`src/rtl/keypad_scanner.sv`:
```
// keypad_scanner: scans a 3x3 keypad, synchronises and debounces the rows, and emits one cell code per press.
// Define KEY_OCCUPANCY_CHECK_EN to refuse presses on occupied cells or after the game has ended.
//
// state     | meaning
// S_SCAN    | rotating column drive, waiting for any row to go high
// S_DEBOUNCE| column frozen, counting ticks with an unchanged row pattern
// S_HOLD    | decision issued, counting quiet ticks before resuming the scan
module keypad_scanner #(
  parameter int SCAN_DIV     = 25000,
  parameter int DEBOUNCE_CNT = 20
) (
  input  logic        i_clk,
  input  logic        i_rst_n,
  input  logic [2:0]  i_key_row,
  output logic [2:0]  o_key_col,
  input  logic [17:0] i_board,
  input  logic [1:0]  i_result,
  output logic [3:0]  o_key_data,
  output logic        o_key_valid,
  output logic        o_key_reject
);

  typedef enum logic [1:0] {
    S_SCAN     = 2'd0,
    S_DEBOUNCE = 2'd1,
    S_HOLD     = 2'd2
  } state_t;

  localparam logic [19:0] DIV_LAST = 20'(SCAN_DIV - 1);
  localparam logic [8:0]  DEB_N    = 9'(DEBOUNCE_CNT);

  state_t      r_state;
  state_t      w_state_nxt;
  logic [2:0]  r_row_meta;
  logic [2:0]  r_row_sync;
  logic [19:0] r_div;
  logic [2:0]  r_col;
  logic [2:0]  r_pat;
  logic [3:0]  r_code;
  logic [7:0]  r_cnt;
  logic [3:0]  r_key_data;
  logic        r_valid;

  logic        w_tick;
  logic [1:0]  w_row_idx;
  logic [1:0]  w_col_idx;
  logic [3:0]  w_code_now;
  logic [3:0]  w_dec_code;
  logic [8:0]  w_cnt_inc;
  logic [2:0]  w_col_nxt;
  logic [2:0]  w_pat_nxt;
  logic [3:0]  w_code_nxt;
  logic [7:0]  w_cnt_nxt;
  logic        w_decide;
  logic        w_accept;

  assign w_tick     = (r_div == DIV_LAST);
  assign w_row_idx  = r_row_sync[0] ? 2'd0 : (r_row_sync[1] ? 2'd1 : 2'd2);
  assign w_col_idx  = r_col[0] ? 2'd0 : (r_col[1] ? 2'd1 : 2'd2);
  assign w_code_now = 4'd3 * {2'b00, w_row_idx} + {2'b00, w_col_idx} + 4'd1;
  assign w_cnt_inc  = {1'b0, r_cnt} + 9'd1;
  // With a single-tick debounce the decision is taken on the entry tick, before r_code is loaded.
  assign w_dec_code = (r_state == S_SCAN) ? w_code_now : r_code;

`ifdef KEY_OCCUPANCY_CHECK_EN
  logic [15:0] w_occ;
  logic        r_reject;

  always_comb begin
    w_occ = '0;
    for (int k = 1; k <= 9; k++) begin
      w_occ[k] = i_board[18 - 2 * k] | i_board[19 - 2 * k];
    end
  end

  assign w_accept = (i_result == 2'b00) && !w_occ[w_dec_code];

  always_ff @(posedge i_clk or negedge i_rst_n) begin
    if (!i_rst_n) begin
      r_reject <= 1'b0;
    end else begin
      r_reject <= w_decide & ~w_accept;
    end
  end

  assign o_key_reject = r_reject;
`else
  logic w_unused_game;

  assign w_unused_game = ^{i_board, i_result};
  assign w_accept      = 1'b1;
  assign o_key_reject  = 1'b0;
`endif

  always_comb begin
    w_state_nxt = r_state;
    w_col_nxt   = r_col;
    w_pat_nxt   = r_pat;
    w_code_nxt  = r_code;
    w_cnt_nxt   = r_cnt;
    w_decide    = 1'b0;
    if (w_tick) begin
      case (r_state)
        S_SCAN: begin
          if (r_row_sync != 3'b000) begin
            w_pat_nxt  = r_row_sync;
            w_code_nxt = w_code_now;
            if (DEB_N <= 9'd1) begin
              w_cnt_nxt   = 8'd0;
              w_state_nxt = S_HOLD;
              w_decide    = 1'b1;
            end else begin
              w_cnt_nxt   = 8'd1;
              w_state_nxt = S_DEBOUNCE;
            end
          end else begin
            w_col_nxt = {r_col[1:0], r_col[2]};
          end
        end
        S_DEBOUNCE: begin
          if (r_row_sync == r_pat) begin
            if (w_cnt_inc >= DEB_N) begin
              w_cnt_nxt   = 8'd0;
              w_state_nxt = S_HOLD;
              w_decide    = 1'b1;
            end else begin
              w_cnt_nxt = w_cnt_inc[7:0];
            end
          end else begin
            w_cnt_nxt   = 8'd0;
            w_state_nxt = S_SCAN;
          end
        end
        S_HOLD: begin
          if (r_row_sync == 3'b000) begin
            if (w_cnt_inc >= DEB_N) begin
              w_cnt_nxt   = 8'd0;
              w_col_nxt   = {r_col[1:0], r_col[2]};
              w_state_nxt = S_SCAN;
            end else begin
              w_cnt_nxt = w_cnt_inc[7:0];
            end
          end else begin
            w_cnt_nxt = 8'd0;
          end
        end
        default: begin
          w_cnt_nxt   = 8'd0;
          w_state_nxt = S_SCAN;
        end
      endcase
    end
  end

  always_ff @(posedge i_clk or negedge i_rst_n) begin
    if (!i_rst_n) begin
      r_state    <= S_SCAN;
      r_row_meta <= 3'b000;
      r_row_sync <= 3'b000;
      r_div      <= 20'd0;
      r_col      <= 3'b001;
      r_pat      <= 3'b000;
      r_code     <= 4'd0;
      r_cnt      <= 8'd0;
      r_key_data <= 4'd0;
      r_valid    <= 1'b0;
    end else begin
      r_state    <= w_state_nxt;
      r_row_meta <= i_key_row;
      r_row_sync <= r_row_meta;
      r_div      <= w_tick ? 20'd0 : r_div + 20'd1;
      r_col      <= w_col_nxt;
      r_pat      <= w_pat_nxt;
      r_code     <= w_code_nxt;
      r_cnt      <= w_cnt_nxt;
      r_valid    <= w_decide & w_accept;
      if (w_decide && w_accept) begin
        r_key_data <= w_dec_code;
      end
    end
  end

  assign o_key_col   = r_col;
  assign o_key_data  = r_key_data;
  assign o_key_valid = r_valid;

endmodule

```
`config.mk`:
```
export PLATFORM = asap7
export DESIGN_NAME = keypad_scanner
export DESIGN_NICKNAME = d
export VERILOG_FILES = /design/src/rtl/keypad_scanner.sv
export SDC_FILE = /design/constraint.sdc
export NUM_CORES = 1
export LEC_CHECK = 0
export ABC_AREA = 1
export BUFFER_PORTS_ARGS = -buffer_cell BUFx2_ASAP7_75t_R
export CORE_MARGIN = 1
export CORE_UTILIZATION = 60
export CORNER = TC
export DETAILED_ROUTE_END_ITERATION = 6
export GPL_ROUTABILITY_DRIVEN = 0
export GPL_TIMING_DRIVEN = 0
export PLACE_DENSITY_LB_ADDON = 0.25
export SYNTH_ARGS = -nofsm -noshare
export SYNTH_HDL_FRONTEND = slang
export SYNTH_SLANG_ARGS = --single-unit
```
`constraint.sdc`:
```
# times in ps, capacitances in fF
create_clock -name i_clk -period 675 [get_ports i_clk]
set_clock_uncertainty 5 [all_clocks]
set_input_delay 67.5 -clock i_clk [delete_from_list [all_inputs] [get_ports i_clk]]
set_output_delay 67.5 -clock i_clk [all_outputs]
set_load 5 [all_outputs]
```
==> results of run 1 <==
## worst max-delay path, cell delays in order (launching register included)
cell,delay [ps]
DFFASRHQNx1,90
OAI21x1,28
OAI21x1,42
OAI21x1,37
OAI21x1,28
INVx1,16
AOI21x1,15
NOR2x2,12
## worst max-delay path by stage
stage / start / end / slack (ps) / cells after the start
4_1_cts: r_cnt[0] / r_state[1] / 383 / 7
2_1_floorplan: r_cnt[0] / o_key_col[0] / 410 / 6
3_5_place_dp: r_cnt[0] / o_key_col[2] / 389 / 6
6_report: r_cnt[0] / r_state[1] / 385 / 7
3_3_place_gp: r_cnt[0] / o_key_col[0] / 397 / 6
5_1_grt: r_cnt[0] / r_state[1] / 376 / 7
## routing by layer
metal / wire length, um / part of all wire (%) / vias to the layer above
M1: - / - / 1005
M4: 45 / 7.3 / 11
M7: 0 / 0 / -
M5: 9 / 1.5 / 0
M2: 243 / 39 / 1415
M6: 0 / 0 / 0
M3: 319 / 52 / 98
## cells in the mapped netlist (all sizes together)
master / number
AOI21: 9
OR2: 3
XOR2: 13
NAND2: 26
AO21: 8
NOR2: 44
TIEHI: 1
DFFASRHQN: 48
NAND3: 18
AND2: 13
OA21: 3
BUF: 8
AND4: 1
INV: 49
XNOR2: 1
AND3: 11
NOR3: 6
TIELO: 1
OR3: 1
OAI21: 33
## layout make-up
| type | instances | area (um^2) |
|---|---|---|
| plain buffers | 8 | 0.904 |
| inverters | 49 | 2.33 |
| well taps | 62 | 1.81 |
| clock buffers | 6 | 0.569 |
| fillers | 364 | 21.6 |
| flip-flops and latches | 48 | 18.2 |
| multi-input cells | 190 | 23.0 |
| repair buffers | 15 | 1.09 |
| tie cells | 49 | 2.14 |
| clock inverters | 2 | 0.219 |
## sequential cells by signal, summed over array words and instances (netlist names)
register and cells:
r_code 4, o_key_data 4, r_state 2, r_cnt 5, o_key_col 3, r_row_meta 3, r_pat 3, r_div 20
r_row_sync 3, o_key_valid 1
## through the flow
stage / power (mW) / worst slack, ps / hold slack, ps / cell area [um^2]
after global placement: 0.0594 / 397 / 41.7 / 49.3
after CTS: 0.103 / 383 / 11.1 / 50.3
after detailed placement: 0.0594 / 389 / 42.0 / 49.3
final: 0.103 / 385 / 12.7 / 50.3
after global routing: 0.106 / 376 / 8.47 / 50.3
after floorplan: 0.0571 / 410 / 35.8 / 46.6
## logic make-up (layout without fill, tap and decap cells)
kind of cell | count (synthesis) | count (layout) | synth area share (%)
simple gates | 123 | 123 | 33.4
buf+inv | 57 | 80 | 7.27
compound gates | 53 | 53 | 13.3
flops | 48 | 48 | 40.9
xor+xnor | 14 | 14 | 5.04
other cells | 2 | 49 | 0.196
## power by group through the flow
stage / clock network [mW] / logic, mW / registers, mW
floorplan: 0 / 0.00522 / 0.0519
global placement: 0 / 0.00744 / 0.0519
global route: 0.0477 / 0.00843 / 0.0500
finish: 0.0451 / 0.00782 / 0.0499
CTS: 0.0455 / 0.00777 / 0.0500
detailed placement: 0 / 0.00748 / 0.0519
## layout by cell type (no fill, tap or decap), types with 3 or more instances in the layout
master / n
NOR2x1: 34
NAND2x1: 21
OAI21x1: 33
NAND3x1: 13
TIEHIx1: 48
AND2x2: 11
AO21x1: 8
OA21x2: 3
BUFx2: 22
XOR2x2: 13
NAND3x2: 5
AOI21x1: 9
AND3x1: 7
NOR3x1: 5
INVx1: 42
BUFx6f: 3
INVx2: 4
AND3x4: 4
DFFASRHQNx1: 48
NOR2x2: 10
NAND2x2: 5
## what timing repair did
action | 4_1_cts | 5_1_grt
hold endpoints to repair | 3 | 0
setup buffers | 0 | 0
hold buffers | 3 | 0
setup endpoints to repair | 0 | 0
==> flow_summary.toml, run 1 <==
[status]
run_status = "finished, final reports clean"

[synth]
syn_area_per_cell_um2 = 0.150
synth_top_cell_area_share_pct = 40.9
synthCells = 297
synth.distinct_cells = 34
ys_top_cells_by_area = "DFFASRHQNx1 (41%), OAI21x1 (8.6%), NOR2x1 (6.7%)"
synth-seq-cells = 48
yosysTopAreaCell = "DFFASRHQNx1"
syn_area_um2 = 44.5
synth_warnings = 1
ys_seq_area_share_pct = 40.9

[pwr]
p_sw_uw = 35.7
clockPowerShare_pct = 43.9
power_density_mw_per_mm2 = 2050
pwr-share-comb_pct = 7.6
sw_frac_of_total_pct = 34.7
p_int_uw = 67.1
seq_power_share_pct = 48.5
ir_drop_uv = 844
p_leak_nw = 38.7

[global_routing]
overflow = 0
grt.m2_usage_pct = 16.6
grt-busiest-layer = "M2"
grt_usage_pct = 7.34
grt_util_m3_pct = 15.6
grt_pass1_vias = 2455
grt_max_degree = 49
grt_pass1_wl_um = 1080
use_m4_pct = 2.03

[route]
wl_per_cell_um = 1.44
drc = 0
drt_iter0_drc = 30
ant_nets = 0
dr.pass1.iters = 2
drt-total-wl_um = 617
viasPerCell = 5.90
vias = 2529

[sta]
setup_viol = 0
tns_ps = 0
max_freq_ghz = 3.45
slew_headroom_pct = 36.1
finalCritPeriodShare_pct = 42.9
worst_pin_slew_ps = 204
rsz0062_at_grt = "no"
post-route-min-period_ps = 290
hold_violations = 0
drv_slew = 0

[critical_path]
criticalPathCategory = "flop to flop"
r2r-start = "r_cnt[0]"
path_max_fanout = 7
critPathArrivalTime_ps = 327
worstReg2RegEnd = "r_state[1]"
rr_worst_depth = 7
endpoint_kind = "flop"
ff2ff_setup_slack_ps = 385
cp-start-kind = "flop"
worstPathRequired_ps = 712

[layout]
final-instance-count-excl-fill = 429
final_util_pct = 70.0
layout.nets = 391
drive_gt1_share_pct = 26.2
area_delta_synth_final_pct = 12.9
diodes = 0

[floorplanning]
core_region_area_um2 = 71.9
row_count = 31
fp.dieW_um = 10.6
die_area_um2 = 113
die_y_um = 10.6
ioPinCount = 34
start_util_pct = 62.0

[hold_path]
holdCritPathClass = "primary input to flop"
worstHoldStart = "i_key_row[2]"
min_to = "r_row_meta[2]"
whs_path_depth = 2

[place]
post-place-cells = 418
dp_hpwl_um = 488
portBuffers = 12

[clock_network]
cts_max_level = 2
clkSlewWorstSetupHoldPaths_ps = 47
tritoncts = "built"
cts-buffers-inserted = 5
post_cts_resized = 0
cts_root_buf = "BUFx2"
clock_latency_ps = 58
clockBufferDepth = 2
cts_sinks = 48

[run]
maxCapViolCount = 0
Power figures use the tool's default switching activity.
==> run 2, diff against run 1 <==
--- a/config.mk
+++ b/config.mk
@@ -8,7 +8,7 @@
 export ABC_AREA = 1
 export BUFFER_PORTS_ARGS = -buffer_cell BUFx2_ASAP7_75t_R
 export CORE_MARGIN = 1
-export CORE_UTILIZATION = 60
+export CORE_UTILIZATION = 54
 export CORNER = TC
 export DETAILED_ROUTE_END_ITERATION = 6
 export GPL_ROUTABILITY_DRIVEN = 0
==> constraint.sdc (replaced) <==
# times in ps, capacitances in fF
create_clock -name i_clk -period 250 [get_ports i_clk]
set_clock_uncertainty 5 [all_clocks]
set_input_delay 25 -clock i_clk [delete_from_list [all_inputs] [get_ports i_clk]]
set_output_delay 25 -clock i_clk [all_outputs]
set_load 5 [all_outputs]
==> run 2 against run 1 <==
Against the previous run:
- via count grew 12%
- critical path depth shrank 1
- combinational power grew to 3.4 times the previous value
- wire length grew 15%
- largest power group unchanged
- sequential share of layout area shrank 3.9 points
- maximum frequency grew 9.8%
- die area grew 9.0%
- critical endpoint is now r_div[17]
- highest routed layer unchanged
- the flow now finishes with violations (hold timing, setup timing)
==> flow_summary.toml, run 2 (same netlist as run 1, synthesis figures left out) <==
[critical_path]
max_stage_delay_ps = 84
critPathArrivalTime_ps = 304
rr_worst_depth = 6
worstPathRequired_ps = 290
ff2ff_setup_slack_ps = -14
critPathSlowestCell = "DFFASRHQNx1"
criticalPathCategory = "flop to flop"
critical_path_buf_inv_count = 0
path_delay_family = "simple AND/OR/NAND/NOR gates"
endpoint_kind = "flop"
cp_num_cells = 6
worstReg2RegEnd = "r_div[17]"
r2r-start = "r_div[1]"
worstPathCellList = "NOR2x2 -> NAND3x2 -> NOR3x2 -> NAND2x2 -> NOR2x1 -> XOR2x2"
cp-start-kind = "flop"
endpoint = "r_div[17]"
critPathLaunch = "r_div[1]"
path_max_fanout = 5

[run]
maxCapViolCount = 0

[sta]
fin_hold_ws_ps = -3.19
layout_setup_ws_ps = -14.0
setup_viol = 33
max_freq_ghz = 3.79
worst_pin_slew_ps = 214
rsz0062_at_grt = "yes"
post-route-min-period_ps = 264
hold_violations = 5
slew_headroom_pct = 33.2
drv_slew = 0
finalCritPeriodShare_pct = 106
tns_ps = -245

[floorplanning]
row_count = 33
die_y_um = 11.1
fp.dieW_um = 11.1
start_util_pct = 55.4
die_area_um2 = 123
ioPinCount = 34
core_region_area_um2 = 80.4

[layout]
final_area_um2 = 56.3
largest_reg_flops = 20
top_regs = "r_div x20, r_cnt x5"
area_delta_synth_final_pct = 26.4
fillerInstances = 390
diodes = 0
drive_gt1_share_pct = 38.5
mostFrequentLayoutCells = "DFFASRHQNx1 (48), TIEHIx1 (48), BUFx3 (41), INVx1 (38), OAI21x1 (33)"
largest_register = "r_div"
layout.nets = 446

[place]
dp_hpwl_um = 484
portBuffers = 12
post-place-ws_ps = -32.3
dpl_cell_area_um2 = 49.6

[pwr]
p_leak_nw = 51.8
ir_drop_uv = 1950
power_density_mw_per_mm2 = 4570

[route]
drc = 0
drt_iter0_drc = 70
vias = 2843
wl_per_cell_um = 1.46
drt-total-wl_um = 711
viasPerCell = 5.84
ant_nets = 0
dr.pass1.iters = 3

[clock_network]
clkSlewWorstSetupHoldPaths_ps = 43
cts-buffers-inserted = 5
clock_latency_ps = 57
tritoncts = "built"
cts_sinks = 48
cts_root_buf = "BUFx2"
cts_max_level = 2
clockBufferDepth = 2

[global_routing]
grt_pass1_wl_um = 1210
grt_pass1_vias = 2736
grt_usage_pct = 7.45
grt_max_degree = 49
overflow = 0

[hold_path]
holdCritPathClass = "primary input to async pin"

[status]
run_status = "finished, violations left"
violations = "hold timing, setup timing"
-- run 2: cell types whose count changed in the layout (fill, tap and decap cells not counted), sizes merged --
cell / change
BUF: +54
-- run 2: final cells by class --
cell class / instances / area [um^2] / area share [%]
tie cells: 49 / 2.14 / 3.81
flip-flops and latches: 48 / 18.2 / 32.3
multi-input cells: 190 / 23.8 / 42.3
clock inverters: 2 / 0.146 / 0.259
clock buffers: 5 / 0.365 / 0.648
well taps: 66 / 1.92 / 3.42
inverters: 49 / 2.45 / 4.35
plain buffers: 8 / 0.904 / 1.61
repair buffers: 70 / 6.34 / 11.3
-- run 2: metal layers --
metal	up-vias	global-route usage [%]	routed length, um
M7	-	0	0
M4	12	1.77	49
M1	1115	-	-
M3	113	16.1	382
M2	1603	16.8	270
M6	0	0	0
M5	0	1.33	9
-- run 2: stage by stage --
step	instances	total power, mW	util (%)
6_report	487	0.257	70.0
5_1_grt	487	0.266	70.0
4_1_cts	476	0.258	68.3
3_5_place_dp	422	0.160	61.7
3_3_place_gp	422	0.160	61.7
2_1_floorplan	344	0.154	-
-- run 2: report_power, final --
group          internal [mW]  total (mW)  leakage [nW]  switching, mW
clock                 0.0240      0.0955         0.495         0.0715
sequential             0.134       0.135          7.18        0.00119
combinational        0.00837      0.0266          44.1         0.0182
-- run 2: worst min path at each step --
stage | start | end | slack (ps) | cells after the start
finish | i_rst_n | r_row_meta[2] | -3 | 1
global route | i_rst_n | r_row_meta[2] | 2 | 1
CTS | i_rst_n | r_row_meta[2] | 2 | 1
detailed placement | i_key_row[2] | r_row_meta[2] | 25 | 1
global placement | i_key_row[2] | r_row_meta[2] | 25 | 1
floorplan | i_rst_n | o_key_col[0] | -7 | 0
-- run 2: timing repair --
action	4_1_cts	5_1_grt
hold buffers	9	0
hold endpoints to repair	3	0
setup buffers	37	11
cloned	1	0
pin swaps	23	21
setup endpoints to repair	35	38
resized for setup	15	7
==> run 3, diff against run 2 <==
==> constraint.sdc (replaced) <==
# times in ps, capacitances in fF
create_clock -name i_clk -period 220 [get_ports i_clk]
set_clock_uncertainty 5 [all_clocks]
set_input_delay 22 -clock i_clk [delete_from_list [all_inputs] [get_ports i_clk]]
set_output_delay 22 -clock i_clk [all_outputs]
set_load 5 [all_outputs]
==> run 3 against run 2 <==
Against the previous run:
- the run ends with setup timing unresolved
- worst setup slack lost 27 ps
- clock-buffer cell count grew 1
- core utilization grew 1.4 points
- non-clock buffer count grew 7
- first-iteration DRC count shrank 34%
- global-route usage grew 0.20 points
- wire length grew 3.2%
- sequential power grew 13%
- sequential share of layout area shrank 0.63 points
- critical path depth grew 1
- critical path type unchanged
- highest routed layer unchanged
==> flow_summary.toml, run 3 (same netlist as run 1, synthesis figures left out) <==
[sta]
max_freq_ghz = 3.83
fin_hold_ws_ps = 8.55
post-route-min-period_ps = 261
finalCritPeriodShare_pct = 119
worst_pin_slew_ps = 210
rsz0062_at_grt = "yes"
drv_slew = 0
hold_violations = 0
slew_headroom_pct = 34.4
layout_setup_ws_ps = -41.0
setup_viol = 37

[critical_path]
ff2ff_setup_slack_ps = -41
worstReg2RegEnd = "r_code[3]"
critPathArrivalTime_ps = 296
critPathLaunch = "r_div[1]"
cp-start-kind = "flop"
path_max_fanout = 8
criticalPathCategory = "flop to flop"
rr_worst_depth = 7
endpoint_kind = "flop"
worstPathRequired_ps = 255
r2r-start = "r_div[1]"

[layout]
layout.nets = 453
drive_gt1_share_pct = 40.6
top_regs = "r_div x20, r_cnt x5"
largest_reg_flops = 20
mostFrequentLayoutCells = "DFFASRHQNx1 (48), TIEHIx1 (48), BUFx3 (47), INVx1 (37), OAI21x1 (33)"
largest_register = "r_div"
diodes = 0
area_delta_synth_final_pct = 28.9

[global_routing]
grt_pass1_vias = 2761
overflow = 0
grt_usage_pct = 7.65
grt_pass1_wl_um = 1230
grt_max_degree = 49

[route]
m2_length_um = 287
vias = 2833
drt-total-wl_um = 734
wl_per_cell_um = 1.48
viasPerCell = 5.72
dr.pass1.iters = 4
ant_nets = 0
drt_iter0_drc = 46
drc = 0
route.m3.wl_um = 396
wl_m4_um = 39

[floorplanning]
core_region_area_um2 = 80.4
ioPinCount = 34
die_y_um = 11.1
start_util_pct = 55.4
fp.dieW_um = 11.1
die_area_um2 = 123
row_count = 33

[clock_network]
tritoncts = "built"
cts_root_buf = "BUFx2"
clock_latency_ps = 59
cts_max_level = 2
cts-buffers-inserted = 5
clockBufferDepth = 2
clkSlewWorstSetupHoldPaths_ps = 49
cts_sinks = 48

[pwr]
clockPowerShare_pct = 43.3
p_leak_nw = 53.7
seq_power_share_pct = 47.3
power_density_mw_per_mm2 = 5650
sw_frac_of_total_pct = 35.1
p_int_uw = 210
pwr-share-comb_pct = 9.4
ir_drop_uv = 2850
p_sw_uw = 114

[run]
maxCapViolCount = 0

[status]
run_status = "finished, violations left"
violations = "setup timing"

[place]
post-place-ws_ps = -62.5
dp_hpwl_um = 489
portBuffers = 12

[hold_path]
holdCritPathClass = "primary input to async pin"
-- run 3: cell count changes in the layout (fill, tap and decap cells not counted), sizes merged --
cell  delta
BUF      +8
-- run 3: power groups by stage --
| stage | Clock (mW) | Sequential (mW) | Combinational (mW) |
|---|---|---|---|
| after global placement | 0 | 0.159 | 0.0234 |
| after detailed placement | 0 | 0.159 | 0.0237 |
| after floorplan | 0 | 0.159 | 0.0165 |
| after CTS | 0.142 | 0.153 | 0.0300 |
| after global routing | 0.150 | 0.153 | 0.0325 |
| final | 0.140 | 0.153 | 0.0305 |
-- run 3: final cells by class --
| cell class | instances | area [um^2] |
|---|---|---|
| Sequential cell | 48 | 18.2 |
| Clock inverter | 2 | 0.219 |
| Tie cell | 49 | 2.14 |
| Tap cell | 66 | 1.92 |
| Buffer | 8 | 0.919 |
| Fill cell | 389 | 23.0 |
| Clock buffer | 6 | 0.569 |
| Multi-Input combinational cell | 190 | 24.0 |
| Timing Repair Buffer | 77 | 6.90 |
| Inverter | 49 | 2.48 |
-- run 3: worst max-delay path by stage --
stage / endpoint / slack, ps / cells past startpoint
2_1_floorplan: o_key_col[0] / -43 / 6
3_3_place_gp: r_div[17] / -58 / 6
3_5_place_dp: o_key_col[0] / -62 / 6
4_1_cts: r_state[1] / -41 / 8
5_1_grt: r_div[17] / -49 / 6
6_report: r_code[3] / -41 / 7
-- run 3: routing by layer --
| layer | global-route usage [%] | part of all wire (%) | up-vias |
|---|---|---|---|
| M7 | 0 | 0 | - |
| M5 | 1.50 | 1.5 | 0 |
| M3 | 16.2 | 54 | 82 |
| M2 | 17.5 | 39 | 1609 |
| M1 | - | - | 1130 |
| M4 | 1.87 | 5.3 | 12 |
| M6 | 0 | 0 | 0 |
-- run 3: timing repair --
action | CTS | global route
setup buffers | 41 | 10
pin swaps | 34 | 17
endpoints found under the hold margin | 38 | 0
endpoints found under the setup margin | 39 | 41
hold buffers | 13 | 0
gates resized for setup | 13 | 14
cloned | 0 | 1
-- run 3: per-stage QoR --
stage / std cells / instance area (um^2) / setup TNS, ps / total power, mW / util (%)
CTS: 484 / 56.0 / -1299 / 0.325 / 69.8
finish: 495 / 57.4 / -1287 / 0.324 / 71.4
floorplan: 344 / 47.2 / -1097 / 0.176 / -
detailed placement: 422 / 50.0 / -1699 / 0.183 / 62.2
global route: 495 / 57.4 / -1613 / 0.336 / 71.4
global placement: 422 / 50.0 / -1609 / 0.183 / 62.2
-- run 3: worst max-delay path, cell delays in order (launching register included) --
cell and delay [ps]:
DFFASRHQNx1 83, NOR3x1 31, NAND2x1 26, NOR2x2 20, NAND3x2 21, BUFx6f 28, NOR2x2 12, AOI21x1 14
